File: src/rtl/img_lut_swap_ctrl_if.sv
// Host/datapath-side signal bundle of the LUT double-buffer controller.
// The slave modport is the controller's view; master is the host/datapath view.
interface img_lut_swap_ctrl_if #(
  parameter int unsigned PX_WIDTH = 10
) ();
  logic                host_wr_i;
  logic [PX_WIDTH-1:0] host_addr_i;
  logic [PX_WIDTH-1:0] host_data_i;
  logic                fill_req_i;
  logic                commit_i;
  logic                frame_bnd_i;
  logic                lut_we_o;
  logic [PX_WIDTH:0]   lut_waddr_o;
  logic [PX_WIDTH-1:0] lut_wdata_o;
  logic                active_bank_o;
  logic                busy_o;
  logic                swap_pend_o;
  logic                swap_done_o;
  logic                err_o;

  modport slave (
    input  host_wr_i, host_addr_i, host_data_i, fill_req_i, commit_i, frame_bnd_i,
    output lut_we_o, lut_waddr_o, lut_wdata_o, active_bank_o, busy_o, swap_pend_o,
    output swap_done_o, err_o
  );

  modport master (
    output host_wr_i, host_addr_i, host_data_i, fill_req_i, commit_i, frame_bnd_i,
    input  lut_we_o, lut_waddr_o, lut_wdata_o, active_bank_o, busy_o, swap_pend_o,
    input  swap_done_o, err_o
  );
endinterface

File: src/rtl/img_lut_swap_ctrl.sv
// Double-buffered pixel LUT controller: host writes and identity fills target the shadow
// bank; a committed swap takes effect only at a frame boundary.
module img_lut_swap_ctrl #(
  parameter int unsigned PX_WIDTH  = 10,
  parameter logic        INIT_BANK = 1'b0
) (
  input logic                 clk_i,
  input logic                 rst_n_i,
  img_lut_swap_ctrl_if.slave  bus
);

  typedef enum logic [1:0] {StIdle, StFill, StPend} state_e;

  state_e              state_q, state_d;
  logic [PX_WIDTH-1:0] cnt_q, cnt_d;
  logic                commit_q, commit_d;
  logic                active_q, active_d;
  logic                we_q, we_d;
  logic [PX_WIDTH:0]   waddr_q, waddr_d;
  logic [PX_WIDTH-1:0] wdata_q, wdata_d;
  logic                done_q, done_d;
  logic                err_q, err_d;
  logic                shadow;

  assign shadow = ~active_q;

  always_comb begin
    state_d  = state_q;
    cnt_d    = cnt_q;
    commit_d = commit_q;
    active_d = active_q;
    we_d     = 1'b0;
    waddr_d  = waddr_q;
    wdata_d  = wdata_q;
    done_d   = 1'b0;
    err_d    = 1'b0;
    unique case (state_q)
      StIdle: begin
        if (bus.fill_req_i) begin
          // Entry n=0 is issued straight from IDLE so writes start the next cycle.
          state_d  = StFill;
          commit_d = bus.commit_i;
          we_d     = 1'b1;
          waddr_d  = {shadow, {PX_WIDTH{1'b0}}};
          wdata_d  = '0;
          cnt_d    = PX_WIDTH'(1);
          err_d    = bus.host_wr_i;
        end else if (bus.commit_i) begin
          state_d = StPend;
          err_d   = bus.host_wr_i;
        end else if (bus.host_wr_i) begin
          we_d    = 1'b1;
          waddr_d = {shadow, bus.host_addr_i};
          wdata_d = bus.host_data_i;
        end
      end
      StFill: begin
        err_d = bus.host_wr_i | bus.fill_req_i;
        if (bus.commit_i) commit_d = 1'b1;
        // Counter wrapped to zero: the last entry is on the bus this cycle.
        if (cnt_q == '0) begin
          state_d = (commit_q || bus.commit_i) ? StPend : StIdle;
        end else begin
          we_d    = 1'b1;
          waddr_d = {shadow, cnt_q};
          wdata_d = cnt_q;
          cnt_d   = cnt_q + PX_WIDTH'(1);
        end
      end
      StPend: begin
        err_d = bus.host_wr_i | bus.fill_req_i;
        if (bus.frame_bnd_i) begin
          active_d = ~active_q;
          done_d   = 1'b1;
          commit_d = 1'b0;
          state_d  = StIdle;
        end
      end
      default: state_d = StIdle;
    endcase
  end

  always_ff @(posedge clk_i) begin
    if (!rst_n_i) begin
      state_q  <= StIdle;
      cnt_q    <= '0;
      commit_q <= 1'b0;
      active_q <= INIT_BANK;
      we_q     <= 1'b0;
      waddr_q  <= '0;
      wdata_q  <= '0;
      done_q   <= 1'b0;
      err_q    <= 1'b0;
    end else begin
      state_q  <= state_d;
      cnt_q    <= cnt_d;
      commit_q <= commit_d;
      active_q <= active_d;
      we_q     <= we_d;
      waddr_q  <= waddr_d;
      wdata_q  <= wdata_d;
      done_q   <= done_d;
      err_q    <= err_d;
    end
  end

  assign bus.lut_we_o      = we_q;
  assign bus.lut_waddr_o   = waddr_q;
  assign bus.lut_wdata_o   = wdata_q;
  assign bus.active_bank_o = active_q;
  assign bus.busy_o        = (state_q != StIdle);
  assign bus.swap_pend_o   = (state_q == StPend);
  assign bus.swap_done_o   = done_q;
  assign bus.err_o         = err_q;

endmodule

File: src/flat_wrapper.sv
// flat-port wrapper written by rule: the top's interface ports become plain ports
module img_lut_swap_ctrl_flat 
#(
  parameter int unsigned PX_WIDTH  = 10,
  parameter logic        INIT_BANK = 1'b0
)
  (clk_i, rst_n_i, bus_host_wr_i, bus_host_addr_i, bus_host_data_i, bus_fill_req_i, bus_commit_i, bus_frame_bnd_i, bus_lut_we_o, bus_lut_waddr_o, bus_lut_wdata_o, bus_active_bank_o, bus_busy_o, bus_swap_pend_o, bus_swap_done_o, bus_err_o);
  img_lut_swap_ctrl_if #(.PX_WIDTH(PX_WIDTH)) bus_i ();
  input logic clk_i;
  input logic rst_n_i;
  input wire logic [$bits(bus_i.host_wr_i)-1:0] bus_host_wr_i;
  input wire logic [$bits(bus_i.host_addr_i)-1:0] bus_host_addr_i;
  input wire logic [$bits(bus_i.host_data_i)-1:0] bus_host_data_i;
  input wire logic [$bits(bus_i.fill_req_i)-1:0] bus_fill_req_i;
  input wire logic [$bits(bus_i.commit_i)-1:0] bus_commit_i;
  input wire logic [$bits(bus_i.frame_bnd_i)-1:0] bus_frame_bnd_i;
  output wire logic [$bits(bus_i.lut_we_o)-1:0] bus_lut_we_o;
  output wire logic [$bits(bus_i.lut_waddr_o)-1:0] bus_lut_waddr_o;
  output wire logic [$bits(bus_i.lut_wdata_o)-1:0] bus_lut_wdata_o;
  output wire logic [$bits(bus_i.active_bank_o)-1:0] bus_active_bank_o;
  output wire logic [$bits(bus_i.busy_o)-1:0] bus_busy_o;
  output wire logic [$bits(bus_i.swap_pend_o)-1:0] bus_swap_pend_o;
  output wire logic [$bits(bus_i.swap_done_o)-1:0] bus_swap_done_o;
  output wire logic [$bits(bus_i.err_o)-1:0] bus_err_o;
  assign bus_i.host_wr_i = bus_host_wr_i;
  assign bus_i.host_addr_i = bus_host_addr_i;
  assign bus_i.host_data_i = bus_host_data_i;
  assign bus_i.fill_req_i = bus_fill_req_i;
  assign bus_i.commit_i = bus_commit_i;
  assign bus_i.frame_bnd_i = bus_frame_bnd_i;
  assign bus_lut_we_o = bus_i.lut_we_o;
  assign bus_lut_waddr_o = bus_i.lut_waddr_o;
  assign bus_lut_wdata_o = bus_i.lut_wdata_o;
  assign bus_active_bank_o = bus_i.active_bank_o;
  assign bus_busy_o = bus_i.busy_o;
  assign bus_swap_pend_o = bus_i.swap_pend_o;
  assign bus_swap_done_o = bus_i.swap_done_o;
  assign bus_err_o = bus_i.err_o;
  img_lut_swap_ctrl #(.PX_WIDTH(PX_WIDTH), .INIT_BANK(INIT_BANK)) u_core (.clk_i(clk_i), .rst_n_i(rst_n_i), .bus(bus_i));
endmodule
File: config.mk
export PLATFORM = ihp-sg13g2
export DESIGN_NAME = img_lut_swap_ctrl_flat
export DESIGN_NICKNAME = d
export VERILOG_FILES = /design/src/rtl/img_lut_swap_ctrl_if.sv /design/src/rtl/img_lut_swap_ctrl.sv /design/src/flat_wrapper.sv
export SDC_FILE = /design/constraint.sdc
export NUM_CORES = 1
export LEC_CHECK = 0
export ABC_AREA = 1
export BUFFER_PORTS_ARGS = -buffer_cell sg13g2_buf_1
export CORE_UTILIZATION = 30
export CTS_CLUSTER_DIAMETER = 100
export DETAILED_ROUTE_END_ITERATION = 7
export GPL_TIMING_DRIVEN = 0
export PLACE_DENSITY = 0.53
export SLEW_MARGIN = 20
export SYNTH_ARGS = -nofsm -noshare
export SYNTH_HDL_FRONTEND = slang
export SYNTH_SLANG_ARGS = --single-unit
File: constraint.sdc
create_clock -name clk_i -period 1.1 [get_ports clk_i]
set_input_delay 0.22 -clock clk_i [delete_from_list [all_inputs] [get_ports clk_i]]
set_output_delay 0.22 -clock clk_i [all_outputs]
set_load 0.005 [all_outputs]
==> impl_metrics.py, run 1 <==
metrics = {
    "clock_tree": {
        "htreeDepth": 3,
        "numCtsBuffers": 9,
        "ctsLongestPathBuffers": 2,
        "worstSkewPairLatency_ns": 0.23,
        "cts-root-buf": "buf_4",
        "clock-sinks": 38,
        "cts_tree": "built",
        "clk_pin_slew_ns": 0.04,
        "postCtsHoldBufs": 0,
    },
    "sta": {
        "finalHoldViolCount": 0,
        "drv_fanout": 0,
        "layout_setup_ws_ns": -0.1187,
        "drv_slew": 0,
        "min_period_ns": 1.219,
        "setup-violations-final": 31,
        "tightest_slew_ns": 0.2679,
        "tns_ns": -1.680,
        "timing.fmax_mhz": 820.5,
        "fin_crit_sh": 1.108,
        "rsz0062_at_grt": "yes",
        "clock_skew_ns": 0.006219,
        "slew_headroom": 0.8932,
    },
    "power_and_ir_drop": {
        "peakVddDrop_mv": 11.10,
        "p_leak_nw": 495.1,
        "powerDensity_nw_per_um2": 637.7,
    },
    "detailed_routing": {
        "antenna_left": 0,
        "vias": 2154,
        "drtPass1Iterations": 4,
        "wire_per_inst_um": 23.04,
        "drt_iter0_drc": 132,
        "viasPerCell": 5.178,
        "drc": 0,
        "drt_wl_total_um": 9584,
    },
    "job": {
        "maxCapViolCount": 0,
    },
    "floorplanning": {
        "rows": 30,
        "die_w_um": 152.0,
        "start_util": 0.3107,
        "n_tap_cell": 0,
        "placeableCoreArea_sq_um": 13230,
        "die_area_sq_um": 23120,
        "die_y_um": 152.0,
        "io_pins": 53,
    },
    "placement": {
        "dp.cells": 360,
        "dpl_worst_slack_ns": -0.4876,
        "numPortBuffers": 52,
        "dp_hpwl_um": 7002,
        "place.gp.congestion": 0.4822,
        "placed_cell_area_sq_um": 4864,
    },
    "finish": {
        "final_cells": 416,
        "finalInstanceArea_sq_um": 5777,
        "fin_nets": 442,
        "utilization": 0.4368,
        "diodes": 0,
        "synthToLayoutAreaGrowth_pct": 40.57,
        "drive_above_1_share": 0.3101,
        "layout_commonest_cell": "buf_1",
        "layout_common_cells": "buf_1, tiehi, a21oi_1",
    },
    "worst_setup_path": {
        "r2r_setup_slack_ns": -0.12,
        "slowest_stage": "dfrbpq_2",
        "critPathMaxFanout": 4,
        "reg2reg_depth": 9,
        "path_buf_inv": 1,
        "start_kind": "register",
        "path_class": "register to register",
        "path_delay_family": "simple AND/OR/NAND/NOR gates",
        "cp-end-kind": "register",
        "required_ns": 1.21,
        "startpoint": "u_core.cnt_q[0]",
        "arrival_ns": 1.33,
        "max_stage_delay_ns": 0.20,
        "cp_cell_sequence": "buf_1 > nand2_2 > nor3_2 > nand3_1 > nor3_2 > nand3_1 > nand2_1 > nand2_2 > nor2_2",
        "reg2reg_to": "u_core.cnt_q[9]",
        "rr_startpoint": "u_core.cnt_q[0]",
    },
    "logic_synthesis": {
        "synth_cell_types": 26,
        "yosysSeqAreaShare": 0.4530,
        "synthCells": 256,
        "yosysWarnings": 1,
        "syn_area_sq_um": 4110,
        "syn_area_per_cell_sq_um": 16.05,
        "ys_ff_latch": 38,
    },
    "hold_path": {
        "whs_path_depth": 3,
        "min_from": "bus_frame_bnd_i",
        "hold_class": "input pin to register",
        "holdPathEnd": "u_core.bus.swap_done_o",
    },
    "grt": {
        "antenna_found_initial": 0,
        "grt_usage": 0.05669,
        "grt_overflow": 0,
        "first_global_vias": 2228,
        "grt_max_degree": 9,
        "grt_pass1_wl_um": 14610,
    },
    "status": {
        "outcome": "complete, but fails checks",
        "violations": "setup timing",
    },
}
==> registers in the layout (all words and copies together) (netlist names) <==
signal                    cells
u_core.bus.active_bank_o      1
u_core.bus.err_o              1
u_core.bus.lut_waddr_o       11
u_core.bus.lut_wdata_o       10
u_core.bus.lut_we_o           1
u_core.bus.swap_done_o        1
u_core.cnt_q                 10
u_core.commit_q               1
u_core.state_q                2
==> repair_timing <==
item | in CTS | in global routing
endpoints found under the setup margin | 33 | 36
setup buffers | 33 | 14
pin swaps | 9 | 20
resized for setup | 56 | 13
==> worst register-to-register path: stages (launching register included) <==
cell      delay, ns
dfrbpq_2       0.20
buf_1          0.08
nand2_2        0.08
nor3_2         0.12
nand3_1        0.16
nor3_2         0.18
nand3_1        0.13
nand2_1        0.07
nand2_2        0.05
nor2_2         0.05
==> cells by family (layout without fill, tap and decap cells) <==
group	Yosys count	count (layout)	share of synthesized area
DFF	38	38	0.4530
and+or+nand+nor	142	142	0.3824
other	1	38	0.001766
buffers and inverters	34	157	0.06843
AOI/OAI and AO/OA	41	41	0.09446
==> metrics by stage <==
stage               hold WS (ns)  power, mW
finish                    0.1848      3.684
global route              0.1801      3.880
CTS                       0.1725      3.656
detailed placement        0.2944      2.789
global placement          0.2896      2.750
floorplan                 0.2726      2.566
==> worst max path at each step <==
| stage | to | depth (start not counted) |
|---|---|---|
| detailed placement | u_core.bus.lut_waddr_o[9] | 10 |
| finish | u_core.cnt_q[9] | 9 |
| floorplan | u_core.bus.lut_wdata_o[4] | 8 |
| global route | u_core.cnt_q[9] | 9 |
| global placement | u_core.bus.lut_waddr_o[9] | 9 |
| CTS | u_core.bus.lut_waddr_o[3] | 12 |
==> per-layer routing <==
metal   global-route usage  vias up  wire [um]
Metal1                   -     1170          -
Metal4                   0        0        351
Metal5                   0        -          0
Metal3             0.08574       58       3987
Metal2              0.1487      926       5245
==> power by group <==
| part | switching (mW) | internal, mW |
|---|---|---|
| clock network | 0.331 | 0.305 |
| registers | 0.0485 | 2.04 |
| logic | 0.441 | 0.517 |
==> Yosys cell counts <==
master	count	area [sq um]
nor2_2	21	228.6
nand4_1	2	21.77
nor4_2	1	21.77
a21oi_2	2	29.03
inv_1	19	103.4
a22oi_1	3	32.55
nand3b_1	1	12.70
nor4_1	1	10.89
nand3_1	9	81.65
and3_1	19	241.3
nand2_2	5	54.43
nor2b_1	2	18.14
a21oi_1	31	281.2
inv_4	1	10.89
tiehi	1	7.258
o21ai_1	5	45.36
nor2_1	19	137.9
nor3_2	19	310.3
buf_8	4	94.35
nand2b_1	4	36.29
dfrbpq_1	38	1862
inv_2	1	7.258
nand2_1	13	94.35
buf_1	9	65.32
nor3_1	8	72.58
nor2b_2	18	228.6
==> area by class of cell <==
type	instances	area (sq um)
fill	837	7450
multi-input combinational	183	2034
sequential	38	1883
timing repair buffer	113	1136
tie	38	275.8
buffer	12	174.2
inverter	21	132.5
clock buffer	9	130.6
clock inverter	2	10.89
(Power assumes the default switching activity.)
==> inputs of run 2 (changes only) <==
- SETUP_SLACK_MARGIN: default -> 0.02
==> run 2 against run 1 <==
  * The flow still finishes with violations (setup timing)
  * Sequential share of layout area barely moved
  * Routed wire length fell by 0.19%
  * Via count fell by 0.14%
  * Critical path depth did not move
  * Cell area barely moved
  * Highest routed layer unchanged
==> impl_metrics.py, run 2 (synthesis gave the netlist of run 1 again) <==
metrics = {
    "status": {
        "outcome": "complete, but fails checks",
        "violations": "setup timing",
    },
    "placement": {
        "placed_cell_area_sq_um": 4864,
        "numPortBuffers": 52,
        "place.gp.congestion": 0.4822,
        "dp_hpwl_um": 7002,
    },
    "grt": {
        "grt_overflow": 0,
        "antenna_found_initial": 0,
        "grt_usage": 0.05698,
        "first_global_vias": 2232,
        "use_metal3": 0.08619,
        "grt_pass1_wl_um": 14680,
        "top_usage_layer": "Metal2",
        "use_metal2": 0.1495,
        "use_metal4": 0,
        "grt_max_degree": 9,
    },
    "finish": {
        "finalInstanceArea_sq_um": 5782,
        "diodes": 0,
        "layout_commonest_cell": "buf_1",
        "largest_reg_flops": 11,
        "layout_common_cells": "buf_1, tiehi, a21oi_1",
        "drive_above_1_share": 0.3034,
        "synthToLayoutAreaGrowth_pct": 40.71,
        "fin_nets": 438,
    },
    "clock_tree": {
        "htreeDepth": 3,
        "numCtsBuffers": 9,
        "worstSkewPairLatency_ns": 0.23,
        "clk_pin_slew_ns": 0.04,
        "cts_tree": "built",
        "cts-root-buf": "buf_4",
        "clock-sinks": 38,
        "ctsLongestPathBuffers": 2,
    },
    "sta": {
        "layout_setup_ws_ns": -0.1262,
        "setup-violations-final": 25,
        "clock_skew_ns": 0.006325,
        "tns_ns": -2.380,
        "min_period_ns": 1.226,
        "rsz0062_at_grt": "yes",
        "drv_fanout": 0,
        "tightest_slew_ns": 0.2717,
        "drv_slew": 0,
        "fin_crit_sh": 1.115,
        "finalHoldViolCount": 0,
        "slew_headroom": 0.8916,
        "timing.fmax_mhz": 815.5,
        "hold_ws_ns": 0.1832,
    },
    "detailed_routing": {
        "drt_wl_total_um": 9566,
        "metal3RoutedLength_um": 4000,
        "wl_metal4_um": 187,
        "wire_per_inst_um": 23.22,
        "viasPerCell": 5.221,
        "metal2_length_um": 5377,
        "antenna_left": 0,
        "drtPass1Iterations": 4,
        "vias": 2151,
        "drc": 0,
        "drt_iter0_drc": 92,
    },
    "worst_setup_path": {
        "slowest_stage": "dfrbpq_2",
        "start_kind": "register",
        "path_buf_inv": 1,
        "path_delay_family": "simple AND/OR/NAND/NOR gates",
        "cp-end-kind": "register",
        "required_ns": 1.21,
        "cp_cell_sequence": "buf_1 > nand2_2 > nor3_2 > nand3_1 > nor3_2 > nand3_1 > nand2_1 > nand2_2 > nor2_2",
        "max_stage_delay_ns": 0.20,
        "rr_startpoint": "u_core.cnt_q[1]",
        "arrival_ns": 1.33,
        "reg2reg_depth": 9,
        "reg2reg_to": "u_core.cnt_q[9]",
        "critPathMaxFanout": 4,
        "path_class": "register to register",
        "r2r_setup_slack_ns": -0.13,
    },
    "floorplanning": {
        "die_w_um": 152.0,
        "die_area_sq_um": 23120,
        "start_util": 0.3107,
        "die_y_um": 152.0,
        "rows": 30,
        "io_pins": 53,
        "placeableCoreArea_sq_um": 13230,
        "n_tap_cell": 0,
    },
    "job": {
        "maxCapViolCount": 0,
    },
    "hold_path": {
        "hold_class": "input pin to register",
        "holdPathEnd": "u_core.bus.swap_done_o",
        "min_from": "bus_frame_bnd_i",
        "whs_path_depth": 3,
    },
    "power_and_ir_drop": {
        "peakVddDrop_mv": 9.917,
        "p_leak_nw": 494.9,
        "powerDensity_nw_per_um2": 640.7,
    },
}
## run 2: cell count changes in the layout (fill, tap and decap cells not counted), sizes merged
cell | before | now
buf | 134 | 130
## run 2: layout make-up
| class | count | area [sq um] |
|---|---|---|
| Fill cell | 839 | 7444 |
| Timing Repair Buffer | 108 | 1089 |
| Inverter | 21 | 132.5 |
| Clock inverter | 2 | 10.89 |
| Buffer | 13 | 241.3 |
| Clock buffer | 9 | 130.6 |
| Tie cell | 38 | 275.8 |
| Sequential cell | 38 | 1883 |
| Multi-Input combinational cell | 183 | 2019 |
## run 2: metal layers
metal,vias to the layer above,share of wire
Metal5,-,0
Metal4,0,0.020
Metal3,51,0.42
Metal2,934,0.56
Metal1,1166,-
## run 2: through the flow
step	utilization	setup slack (ns)	power, mW	instances
after floorplan	-	0.02561	2.566	293
after global placement	0.3595	-0.2094	2.750	345
after global routing	0.4372	-0.1953	3.905	412
after detailed placement	0.3678	-0.4876	2.789	360
after CTS	0.4254	-0.06565	3.695	403
final	0.4372	-0.1262	3.705	412
## run 2: worst max path at each step
stage	from	to	slack, ns	cells after the start
6_report	u_core.cnt_q[1]	u_core.cnt_q[9]	-0.13	9
5_1_grt	u_core.cnt_q[1]	u_core.cnt_q[9]	-0.20	9
4_1_cts	u_core.cnt_q[1]	u_core.bus.lut_waddr_o[3]	-0.07	12
3_5_place_dp	u_core.cnt_q[1]	u_core.bus.lut_waddr_o[9]	-0.49	10
3_3_place_gp	u_core.cnt_q[1]	u_core.bus.lut_waddr_o[9]	-0.21	9
2_1_floorplan	u_core.cnt_q[4]	u_core.bus.lut_wdata_o[4]	0.03	8
## run 2: repair_timing
action                                  in CTS  in global routing
gates resized for setup                     56                 10
hold buffers                                 0                  0
endpoints found under the setup margin      33                 36
endpoints found under the hold margin        0                  0
setup buffers                               34                 11
pin swaps                                    9                 15
## run 2: power by group
| group | internal (mW) | switching [mW] | total (mW) |
|---|---|---|---|
| Combinational | 0.539 | 0.444 | 0.983 |
| Sequential | 2.04 | 0.0488 | 2.09 |
| Clock | 0.305 | 0.326 | 0.632 |
## run 2: worst register-to-register path, delay by kind of cell (launching register included)
kind,cells,stage delay [ns]
buffers and inverters,1,0.08
and+or+nand+nor,8,0.84
DFF,1,0.20
==> inputs of run 3 (changes only) <==
==> constraint.sdc (replaced) <==
create_clock -name clk_i -period 1.1 [get_ports clk_i]
set_input_delay 0.22 -clock clk_i [delete_from_list [all_inputs] [get_ports clk_i]]
set_output_delay 0.22 -clock clk_i [all_outputs]
set_load 0.01 [all_outputs]
==> run 3 against run 2 <==
  * The flow still finishes with violations (setup timing)
  * Total power grew 0.77%
  * Routed wire length grew 0.33%
  * Non-clock buffer count is the same
  * Via count shrank 0.23%
  * Worst setup slack lost 0.0013 ns
  * Global-route usage is the same
  * Critical path type unchanged
  * Largest cell class unchanged
  * Largest power group unchanged
  * Highest routed layer unchanged
==> impl_metrics.py, run 3 (synthesis gave the netlist of run 1 again) <==
metrics = {
    "worst_setup_path": {
        "critPathMaxFanout": 4,
        "slowest_stage": "dfrbpq_2",
        "cp_cell_sequence": "buf_1 > nand2_2 > nor3_2 > nand3_1 > nor3_2 > nand3_1 > nand2_1 > nand2_2 > nor2_2",
        "path_class": "register to register",
        "cp-end-kind": "register",
        "reg2reg_depth": 9,
        "critical_path_depth": 9,
        "required_ns": 1.21,
        "max_stage_delay_ns": 0.20,
        "path_buf_inv": 1,
        "path_delay_family": "simple AND/OR/NAND/NOR gates",
        "arrival_ns": 1.34,
        "start_kind": "register",
    },
    "finish": {
        "diodes": 0,
        "synthToLayoutAreaGrowth_pct": 40.75,
        "utilization": 0.4373,
        "largest_reg_flops": 11,
        "fill_cells": 840,
        "drive_above_1_share": 0.3058,
        "layout_commonest_cell": "buf_1",
        "layout_common_cells": "buf_1, tiehi, a21oi_1",
        "fin_nets": 438,
        "seqCellArea_sq_um": 1883,
        "multi_input_area_sq_um": 2019,
    },
    "clock_tree": {
        "cts-root-buf": "buf_4",
        "postCtsHoldBufs": 0,
        "clock-sinks": 38,
        "worstSkewPairLatency_ns": 0.23,
        "numCtsBuffers": 9,
        "ctsLongestPathBuffers": 2,
        "clk_pin_slew_ns": 0.04,
        "cts_tree": "built",
        "htreeDepth": 3,
    },
    "power_and_ir_drop": {
        "peakVddDrop_mv": 9.993,
        "powerDensity_nw_per_um2": 645.5,
        "p_leak_nw": 494.6,
        "power_mw": 3.734,
    },
    "detailed_routing": {
        "vias": 2146,
        "drc": 0,
        "wire_per_inst_um": 23.30,
        "viasPerCell": 5.209,
        "drt_wl_total_um": 9598,
        "drtPass1Iterations": 4,
        "drt_iter0_drc": 113,
        "antenna_left": 0,
    },
    "sta": {
        "drv_slew": 0,
        "slew_headroom": 0.8916,
        "fin_crit_sh": 1.116,
        "drv_fanout": 0,
        "min_period_ns": 1.228,
        "clock_skew_ns": 0.005803,
        "setup-violations-final": 25,
        "finalHoldViolCount": 0,
        "timing.fmax_mhz": 814.6,
        "tightest_slew_ns": 0.2717,
        "layout_setup_ws_ns": -0.1275,
        "rsz0062_at_grt": "yes",
    },
    "floorplanning": {
        "n_tap_cell": 0,
        "placeableCoreArea_sq_um": 13230,
        "die_w_um": 152.0,
        "die_y_um": 152.0,
        "start_util": 0.3107,
        "die_area_sq_um": 23120,
        "io_pins": 53,
        "rows": 30,
    },
    "grt": {
        "grt_pass1_wl_um": 14680,
        "grt_usage": 0.05698,
        "grt_max_degree": 9,
        "first_global_vias": 2232,
        "antenna_found_initial": 0,
        "grt_overflow": 0,
    },
    "status": {
        "outcome": "complete, but fails checks",
        "violations": "setup timing",
    },
    "job": {
        "maxCapViolCount": 0,
    },
    "placement": {
        "place.gp.congestion": 0.4822,
        "dp_hpwl_um": 7002,
        "numPortBuffers": 52,
    },
    "hold_path": {
        "hold_class": "input pin to register",
        "whs_path_depth": 3,
    },
}
-- run 3: changes by cell type in the layout (fill, tap and decap cells not counted) --
cell / previous run / this run
inv_1: 19 / 18
inv_2: 3 / 4
-- run 3: worst paths after layout --
kind / slack [ns] / start / end
max: -0.13 / u_core.cnt_q[1] / u_core.cnt_q[9]
min: 0.18 / bus_frame_bnd_i / u_core.bus.swap_done_o
max reg2reg: -0.13 / u_core.cnt_q[1] / u_core.cnt_q[9]
min reg2reg: 0.30 / u_core.bus.lut_wdata_o[9] / u_core.bus.lut_wdata_o[9]
-- run 3: power breakdown --
group	internal [mW]	switching, mW
registers	2.04	0.0489
clock network	0.305	0.330
logic	0.540	0.468
-- run 3: metal layers --
metal | track usage | vias to the layer above | wire length [um]
Metal1 | - | 1166 | -
Metal4 | 0 | 0 | 182
Metal5 | 0 | - | 0
Metal2 | 0.1495 | 929 | 5408
Metal3 | 0.08619 | 51 | 4007
-- run 3: timing repair --
item,in CTS,in global routing
setup buffers,34,11
pin swaps,9,15
setup endpoints to repair,33,36
hold endpoints to repair,0,0
resized for setup,56,11
-- run 3: cell type report --
class | count | share of cell area
inverters | 21 | 0.02321
multi-input cells | 183 | 0.3491
tie cells | 38 | 0.04768
flip-flops and latches | 38 | 0.3256
clock inverters | 2 | 0.001882
plain buffers | 13 | 0.04172
clock buffers | 9 | 0.02258
repair buffers | 108 | 0.1882
-- run 3: tightest hold or removal path, cell delays in order --
cell and delay, ns:
buf_1 0.06, nand2_1 0.06, nor2_1 0.04
-- run 3: per-stage QoR --
stage	TNS, ns	instances	setup WS [ns]	hold WS, ns	area [sq um]
global placement	-4.755	345	-0.2094	0.2896	4756
global route	-4.068	412	-0.1953	0.1801	5784
CTS	-1.081	403	-0.06565	0.1725	5626
finish	-2.321	412	-0.1275	0.1834	5784
detailed placement	-11.37	360	-0.4876	0.2944	4864
floorplan	0	293	0.02561	0.2726	4378
